File: config.mk
export PLATFORM = ihp-sg13g2
export DESIGN_NAME = rst_seq
export DESIGN_NICKNAME = d
export VERILOG_FILES = /design/src/rtl/rst_seq.sv
export SDC_FILE = /design/constraint.sdc
export NUM_CORES = 1
export LEC_CHECK = 0
export BUFFER_PORTS_ARGS = -buffer_cell sg13g2_buf_2
export CELL_PAD_IN_SITES_DETAIL_PLACEMENT = 1
export CELL_PAD_IN_SITES_GLOBAL_PLACEMENT = 2
export CORE_MARGIN = 35
export CORE_UTILIZATION = 37
export DETAILED_ROUTE_END_ITERATION = 10
export PLACE_DENSITY = 0.85
export SYNTH_ARGS = -nofsm -noshare
export SYNTH_HDL_FRONTEND = slang
export SYNTH_SLANG_ARGS = --single-unit
File: constraint.sdc
create_clock -name clk -period 1.05 [get_ports clk]
set_input_delay 0.1575 -clock clk [delete_from_list [all_inputs] [get_ports clk]]
set_output_delay 0.1575 -clock clk [all_outputs]
set_load 0.01 [all_outputs]
File: src/rtl/rst_seq.sv
// rst_seq: debounces the reset pushbutton and sequences the core reset and start pulse.
// Power-up or a debounced press holds sys_rst, then a delayed one-cycle go follows its release.
module rst_seq #(
    parameter int DB_CYCLES   = 12000,
    parameter int HOLD_CYCLES = 16,
    parameter int GO_DELAY    = 4
) (
    input  logic clk,
    input  logic rst,
    input  logic btn_n,
    output logic sys_rst,
    output logic go,
    output logic btn_press
);
    localparam int DBW  = $clog2(DB_CYCLES);
    localparam int PMAX = HOLD_CYCLES > GO_DELAY ? HOLD_CYCLES : GO_DELAY;
    localparam int PW   = PMAX > 1 ? $clog2(PMAX) : 1;

    typedef enum logic [1:0] {HOLD, WAIT, RUN} state_t;

    logic [1:0]     r_sync;
    logic           r_db;
    logic [DBW-1:0] r_db_cnt;
    logic           r_press;
    state_t         r_state;
    logic [PW-1:0]  r_cnt;
    logic           r_sys_rst;
    logic           r_go;
    logic           w_db_flip;
    state_t         w_state_nx;
    logic [PW-1:0]  w_cnt_nx;

    // db only changes once the synchronized level has disagreed for DB_CYCLES edges
    assign w_db_flip = (r_sync[1] != r_db) && (r_db_cnt == DBW'(DB_CYCLES - 1));

    always_ff @(posedge clk or posedge rst) begin
        if (rst) begin
            r_sync   <= 2'b11;
            r_db     <= 1'b1;
            r_db_cnt <= '0;
            r_press  <= 1'b0;
        end else begin
            r_sync   <= {r_sync[0], btn_n};
            r_db     <= w_db_flip ? r_sync[1] : r_db;
            r_db_cnt <= (r_sync[1] == r_db || w_db_flip) ? '0 : r_db_cnt + 1'b1;
            r_press  <= w_db_flip & r_db;
        end
    end

    always_comb begin
        w_state_nx = r_state;
        w_cnt_nx   = r_cnt;
        case (r_state)
            HOLD: begin
                if (!r_db) begin
                    w_cnt_nx = '0;
                end else if (r_cnt == PW'(HOLD_CYCLES - 1)) begin
                    w_state_nx = WAIT;
                    w_cnt_nx   = '0;
                end else begin
                    w_cnt_nx = r_cnt + 1'b1;
                end
            end
            WAIT: begin
                if (r_press) begin
                    w_state_nx = HOLD;
                    w_cnt_nx   = '0;
                end else if (r_cnt == PW'(GO_DELAY - 1)) begin
                    w_state_nx = RUN;
                    w_cnt_nx   = '0;
                end else begin
                    w_cnt_nx = r_cnt + 1'b1;
                end
            end
            RUN: begin
                if (r_press) begin
                    w_state_nx = HOLD;
                    w_cnt_nx   = '0;
                end
            end
            default: begin
                w_state_nx = HOLD;
                w_cnt_nx   = '0;
            end
        endcase
    end

    always_ff @(posedge clk or posedge rst) begin
        if (rst) begin
            r_state   <= HOLD;
            r_cnt     <= '0;
            r_sys_rst <= 1'b1;
            r_go      <= 1'b0;
        end else begin
            r_state   <= w_state_nx;
            r_cnt     <= w_cnt_nx;
            r_sys_rst <= (w_state_nx == HOLD);
            r_go      <= (r_state == WAIT) && (w_state_nx == RUN);
        end
    end

    assign sys_rst   = r_sys_rst;
    assign go        = r_go;
    assign btn_press = r_press;
endmodule

==> results of run 1 <==
## worst max-delay path: cells and delay by family (launching register included)
family | cells | cell delay [ns]
mux | 1 | 0.18
flops | 1 | 0.20
simple gates | 3 | 0.41
buf+inv | 1 | 0.12
## layout make-up
| cell class | count | area, sq um | share of cell area |
|---|---|---|---|
| Sequential cell | 26 | 1280 | 0.516 |
| Inverter | 14 | 76.2 | 0.0307 |
| Multi-Input combinational cell | 81 | 862 | 0.347 |
| Clock inverter | 2 | 10.9 | 0.00439 |
| Timing Repair Buffer | 23 | 180 | 0.0724 |
| Clock buffer | 5 | 72.6 | 0.0292 |
## metrics by stage
step	setup slack (ns)	total power [mW]	instance area, sq um	utilization	std cells
after global placement	0.0796	1.39	2320	0.417	138
after floorplan	0.00963	1.38	2220	-	123
after global routing	-0.0291	1.84	2480	0.447	151
after CTS	-0.0150	1.79	2400	0.433	145
final	0.0330	1.78	2480	0.447	151
after detailed placement	-0.00647	1.40	2320	0.417	138
## where the power goes
group	switching, mW	total (mW)	internal, mW
logic	0.0270	0.0425	0.0154
registers	0.00646	1.34	1.34
clock network	0.215	0.397	0.182
## cell families after synthesis
kind of cell,after synthesis,share of synthesized area
and+or+nand+nor,53,0.217
DFF,26,0.575
buffers and inverters,16,0.0483
AOI/OAI and AO/OA,13,0.0581
xor gates and xnor gates,13,0.0852
muxes,2,0.0164
## timing repair
item | in CTS | in global routing
gates resized for setup | 1 | 8
endpoints found under the hold margin | 0 | 0
setup buffers | 0 | 6
pin swaps | 0 | 2
setup endpoints to repair | 3 | 13
gates cloned | 0 | 0
hold buffers | 0 | 0
## worst max path at each step
stage | cells after the start | slack (ns) | from | end
after floorplan | 5 | 0.01 | r_db_cnt[1] | r_db_cnt[11]
after global placement | 5 | 0.08 | r_db_cnt[10] | r_db_cnt[9]
after detailed placement | 5 | -0.006 | r_db_cnt[1] | r_db_cnt[11]
after CTS | 5 | -0.02 | r_db_cnt[1] | r_db_cnt[11]
after global routing | 5 | -0.03 | r_db_cnt[1] | r_db
final | 5 | 0.03 | r_db_cnt[3] | r_db
## synth_stat cells
cell and n:
a21o_1 3, nor3_1 7, dfrbpq_1 26, xnor2_1 9
buf_1 1, nand3_1 6, xor2_1 4, nor4_1 6
buf_8 1, and4_2 1, and3_1 1, or2_1 3
o21ai_1 7, nand4_1 4, nand2_1 7, a21oi_1 3
mux2_1 2, nor2_1 15, nand3b_1 3, inv_1 14
## cell usage in the layout, fill, tap and decap left out
master,n
or2_1,3
nor3_1,7
and3_1,1
xnor2_1,9
a21oi_1,2
dfrbpq_2,4
o21ai_1,7
buf_4,5
and4_2,1
nand4_1,4
inv_1,16
nor4_1,4
nand2_1,7
buf_1,16
nor2_1,15
buf_2,7
xor2_1,4
mux2_1,2
a21o_1,3
a21oi_2,1
dfrbpq_1,22
nand3_1,6
nand3b_1,3
nor4_2,2
## sequential cells by signal, indices dropped and copies added, names as in the netlist
register / count
r_db_cnt: 14
r_cnt: 4
r_state: 2
r_sync: 2
btn_press: 1
go: 1
r_db: 1
sys_rst: 1
## per-layer routing
layer | up-vias | part of all wire
Metal5 | - | 0
Metal4 | 0 | 0.015
Metal3 | 13 | 0.46
Metal2 | 435 | 0.53
Metal1 | 494 | -
==> results_dict.tcl, run 1 <==
set metrics [dict create \
    holdPathEnd "r_sync[0]" \
    r2r_setup_slack_ns 0.03 \
    synth_top_cell_area_share 0.575 \
    cp.required_ns 1.13 \
    use_metal2 0.0551 \
    synth-seq-cells 26 \
    p_leak_nw 189 \
    yosys.cell_types.count 20 \
    endpoint_kind "register" \
    outcome "completed" \
    dieArea_sq_mm 0.0217 \
    postSynthAreaPerCell_sq_um 18.0 \
    arrival_ns 1.10 \
    final_max_slew_viol_count 0 \
    vias 942 \
    wl_metal2_microns 1880 \
    core_area_sq_mm 0.00555 \
    grt_use_total 0.0229 \
    nets 154 \
    n_antenna_cell 0 \
    holdPathStages 2 \
    syn_inst 123 \
    period_share 0.969 \
    cts_buffer_depth 2 \
    grt_util_metal3 0.0381 \
    drt_wl_total_microns 3570 \
    pin_count 6 \
    port_buffers 5 \
    first_pass_iters 5 \
    ys_top_cells_by_area "dfrbpq_1 (57%), xnor2_1 (5.9%), nor2_1 (4.9%)" \
    max-vdd-ir-drop_uv 5150 \
    cts_root_buf "buf_4" \
    hold_viol 0 \
    wl_per_cell_microns 23.6 \
    hold_ws_ns 0.0612 \
    area_delta_synth_final_pct 12.0 \
    worstReg2RegStart "r_db_cnt[3]" \
    antenna_found_initial 0 \
    metal3WireLength_microns 1630 \
    max_stage_delay_ns 0.20 \
    setup_violations 0 \
    rows 19 \
    dr.first_iter.drc_count 33 \
    rsz0062_at_grt "yes" \
    fmax_mhz 983 \
    period_needed_ns 1.02 \
    synth_area_sq_mm 0.00222 \
    htreeDepth 2 \
    top_usage_layer "Metal2" \
    skew_ns 0.00353 \
    syn_nets 126 \
    worst_pin_slew_ns 0.231 \
    worstHoldStart "btn_n" \
    r2r_cells 5 \
    drive_gt1_frac 0.132 \
    min-delay-path-class "input port to register" \
    numCtsBuffers 5 \
    cts_tree "built" \
    cts.sinks 26 \
    slew_headroom 0.908 \
    fanout_violations 0 \
    die_x_microns 147 \
    tap_cells 0 \
    use_metal4 0 \
    yosysTopAreaCell "dfrbpq_1" \
    powerDensity_mw_per_mm2 718 \
    grt_max_degree 9 \
    cp_cell_sequence "and4_2, nand4_1, buf_1, nor2_1, mux2_1" \
    r2r_end "r_db" \
    place_hpwl_microns 2660 \
    grt_pass1_vias 945 \
    grt_overflow 0 \
    chipHeight_microns 147 \
    vias_per_cell 6.24 \
    fin_setup_tns_ns 0 \
    ys_warn_count 1 \
    drtAntennaViolNets 0 \
    ys_seq_area_frac 0.575 \
    initial_core_util 0.399 \
    routabilityCongestion 0.474 \
    grt_pass1_wl_microns 5600 \
    clkLatencyLatePin_ns 0.20 \
    worst_path_max_delay_cell "dfrbpq_2" \
    fillerInstances 371 \
    cp_max_fo 3 \
    wl_metal4_microns 55 \
    path_class "register to register" \
    path_clk_slew_ns 0.05 \
    post-route-drc-count 0 \
    timing.max_cap.violations 0 \
    critPathLaunchType "register" \
]
No activity file was read; power rests on OpenSTA's default activity.
==> run 2: changes to the inputs <==
Clock period 1.05 ns to 0.8 ns, I/O delays scaled along.
==> run 2 against run 1 <==
Against the previous run: highest routed layer unchanged; final cell count rose by 19%; non-clock buffer count rose by 28; the flow now finishes with violations (negative setup slack); first-iteration DRC count up 130%; clock skew is 0.0011 ns higher; global-route usage rose by 0.54 points; clock power grew 36%; maximum frequency shrank 4.2%; die area unchanged; critical path depth stayed put.
==> results_dict.tcl, run 2 (synthesis results as in run 1) <==
set metrics [dict create \
    outcome "finished with violations" \
    violations "negative setup slack" \
    htreeDepth 2 \
    critPathLaunchType "register" \
    vias 1033 \
    finalWorstSetupSlack_ns -0.262 \
    p_leak_nw 166 \
    drt_wl_total_microns 4420 \
    r2r_setup_slack_ns -0.26 \
    port_buffers 5 \
    final_common_cell "buf_1" \
    grt_overflow 0 \
    antenna_found_initial 0 \
    die_x_microns 147 \
    utilization 0.511 \
    seq_area_sq_mm 0.00128 \
    crit_buf_inv 1 \
    largest_reg_flops 14 \
    fanout_violations 0 \
    post-route-drc-count 0 \
    cts_tree "built" \
    fin_setup_tns_ns -3.62 \
    dr.first_iter.drc_count 77 \
    path_class "register to register" \
    endpoint_kind "register" \
    rsz0062_at_grt "yes" \
    holdPathStages 2 \
    cts.sinks 26 \
    r2r_cells 5 \
    p_sw_uw 337 \
    cp_max_fo 8 \
    powerDensity_mw_per_mm2 838 \
    final_max_slew_viol_count 0 \
    arrival_ns 1.14 \
    period_needed_ns 1.06 \
    cts_root_buf "buf_4" \
    grt_max_degree 9 \
    vias_per_cell 5.74 \
    final_cell_mix "buf_1 (35), dfrbpq_1 (20), inv_1 (16), nor2_1 (12), buf_2 (11)" \
    area_delta_synth_final_pct 28.1 \
    chipHeight_microns 147 \
    skew_ns 0.00460 \
    worstReg2RegStart "r_db_cnt[2]" \
    multi_input_area_sq_um 925 \
    dieArea_sq_mm 0.0217 \
    crit_family "simple AND/OR/NAND/NOR gates" \
    clkLatencyLatePin_ns 0.20 \
    grt_use_total 0.0283 \
    numCtsBuffers 5 \
    worst_pin_slew_ns 0.238 \
    use_metal4 0 \
    max-vdd-ir-drop_uv 5110 \
    fmax_mhz 942 \
    hold_viol 0 \
    p_int_mw 2.04 \
    min-delay-path-class "input port to register" \
    n_antenna_cell 0 \
    routabilityCongestion 0.465 \
    power_mw 2.38 \
    sequentialPowerShare 0.741 \
    r2r_end "r_db_cnt[7]" \
    post_dp_cell_area_sq_mm 0.00257 \
    use_metal2 0.0755 \
    regMostFlops "r_db_cnt" \
    design_area_sq_mm 0.00284 \
    period_share 1.33 \
    nets 182 \
    rows 19 \
    wl_per_cell_microns 24.5 \
    swShare 0.142 \
    dp_slack_ns -0.256 \
    path_clk_slew_ns 0.05 \
    drive_gt1_frac 0.233 \
    grt_pass1_wl_microns 6910 \
    fillerInstances 383 \
    core_area_sq_mm 0.00555 \
    max_stage_delay_ns 0.20 \
    cp_cell_sequence "and4_2, nand4_1, o21ai_1, buf_4, a21oi_1" \
    worstHoldStart "btn_n" \
    top_regs "r_db_cnt: 14 flops, r_cnt: 4 flops" \
    drtAntennaViolNets 0 \
    grt_util_metal3 0.0414 \
    power_frac_clock 0.227 \
    grt_pass1_vias 1086 \
    timing.max_cap.violations 0 \
    cp.required_ns 0.88 \
    top_usage_layer "Metal2" \
    initial_core_util 0.399 \
    slew_headroom 0.905 \
    place_hpwl_microns 3190 \
    worst_path_max_delay_cell "o21ai_1" \
    first_pass_iters 4 \
    holdPathEnd "r_sync[0]" \
    cts_buffer_depth 2 \
    tap_cells 0 \
    pin_count 6 \
    pwr-share-comb 0.032 \
    setup_violations 20 \
]
[run 2: cell types whose count changed in the layout (fill, tap and decap cells not counted), sizes merged]
cell  delta
buf     +29
[run 2: area by class of cell]
cell class,count,area share
multi-input cells,81,0.326
clock inverters,2,0.00384
inverters,14,0.0269
clock buffers,6,0.0281
repair buffers,51,0.162
flip-flops and latches,26,0.453
[run 2: through the flow]
step	std cells	hold slack, ns
2_1_floorplan	123	0.171
3_3_place_gp	163	0.184
3_5_place_dp	163	0.198
4_1_cts	178	0.0181
5_1_grt	180	0.0102
6_report	180	0.0264
[run 2: power by group through the flow]
stage	combinational [mW]	sequential, mW	clock, mW
global placement	0.0632	1.79	0
floorplan	0.0330	1.79	0
global route	0.0839	1.76	0.608
detailed placement	0.0674	1.79	0
CTS	0.0748	1.76	0.565
finish	0.0761	1.76	0.541
[run 2: routing by layer]
metal	wire, microns	vias to the layer above	part of all wire
Metal5	0	-	0
Metal4	35	0	0.0079
Metal2	2770	477	0.63
Metal3	1610	6	0.37
Metal1	-	550	-
[run 2: worst max-delay path by stage]
stage                startpoint      endpoint  slack (ns)  cells after the start
floorplan           r_db_cnt[0]  r_db_cnt[11]       -0.22                      5
global placement    r_db_cnt[3]   r_db_cnt[6]       -0.18                      5
detailed placement  r_db_cnt[3]   r_db_cnt[9]       -0.26                      5
CTS                 r_db_cnt[1]   r_db_cnt[7]       -0.24                      5
global route        r_db_cnt[2]   r_db_cnt[9]       -0.32                      5
finish              r_db_cnt[2]   r_db_cnt[7]       -0.26                      5
[run 2: repair_timing]
item                                    CTS  global route
pin swaps                                 7             8
hold endpoints to repair                  0             0
hold buffers                              0             0
endpoints found under the setup margin   20            22
resized for setup                        13            10
setup buffers                             9             4
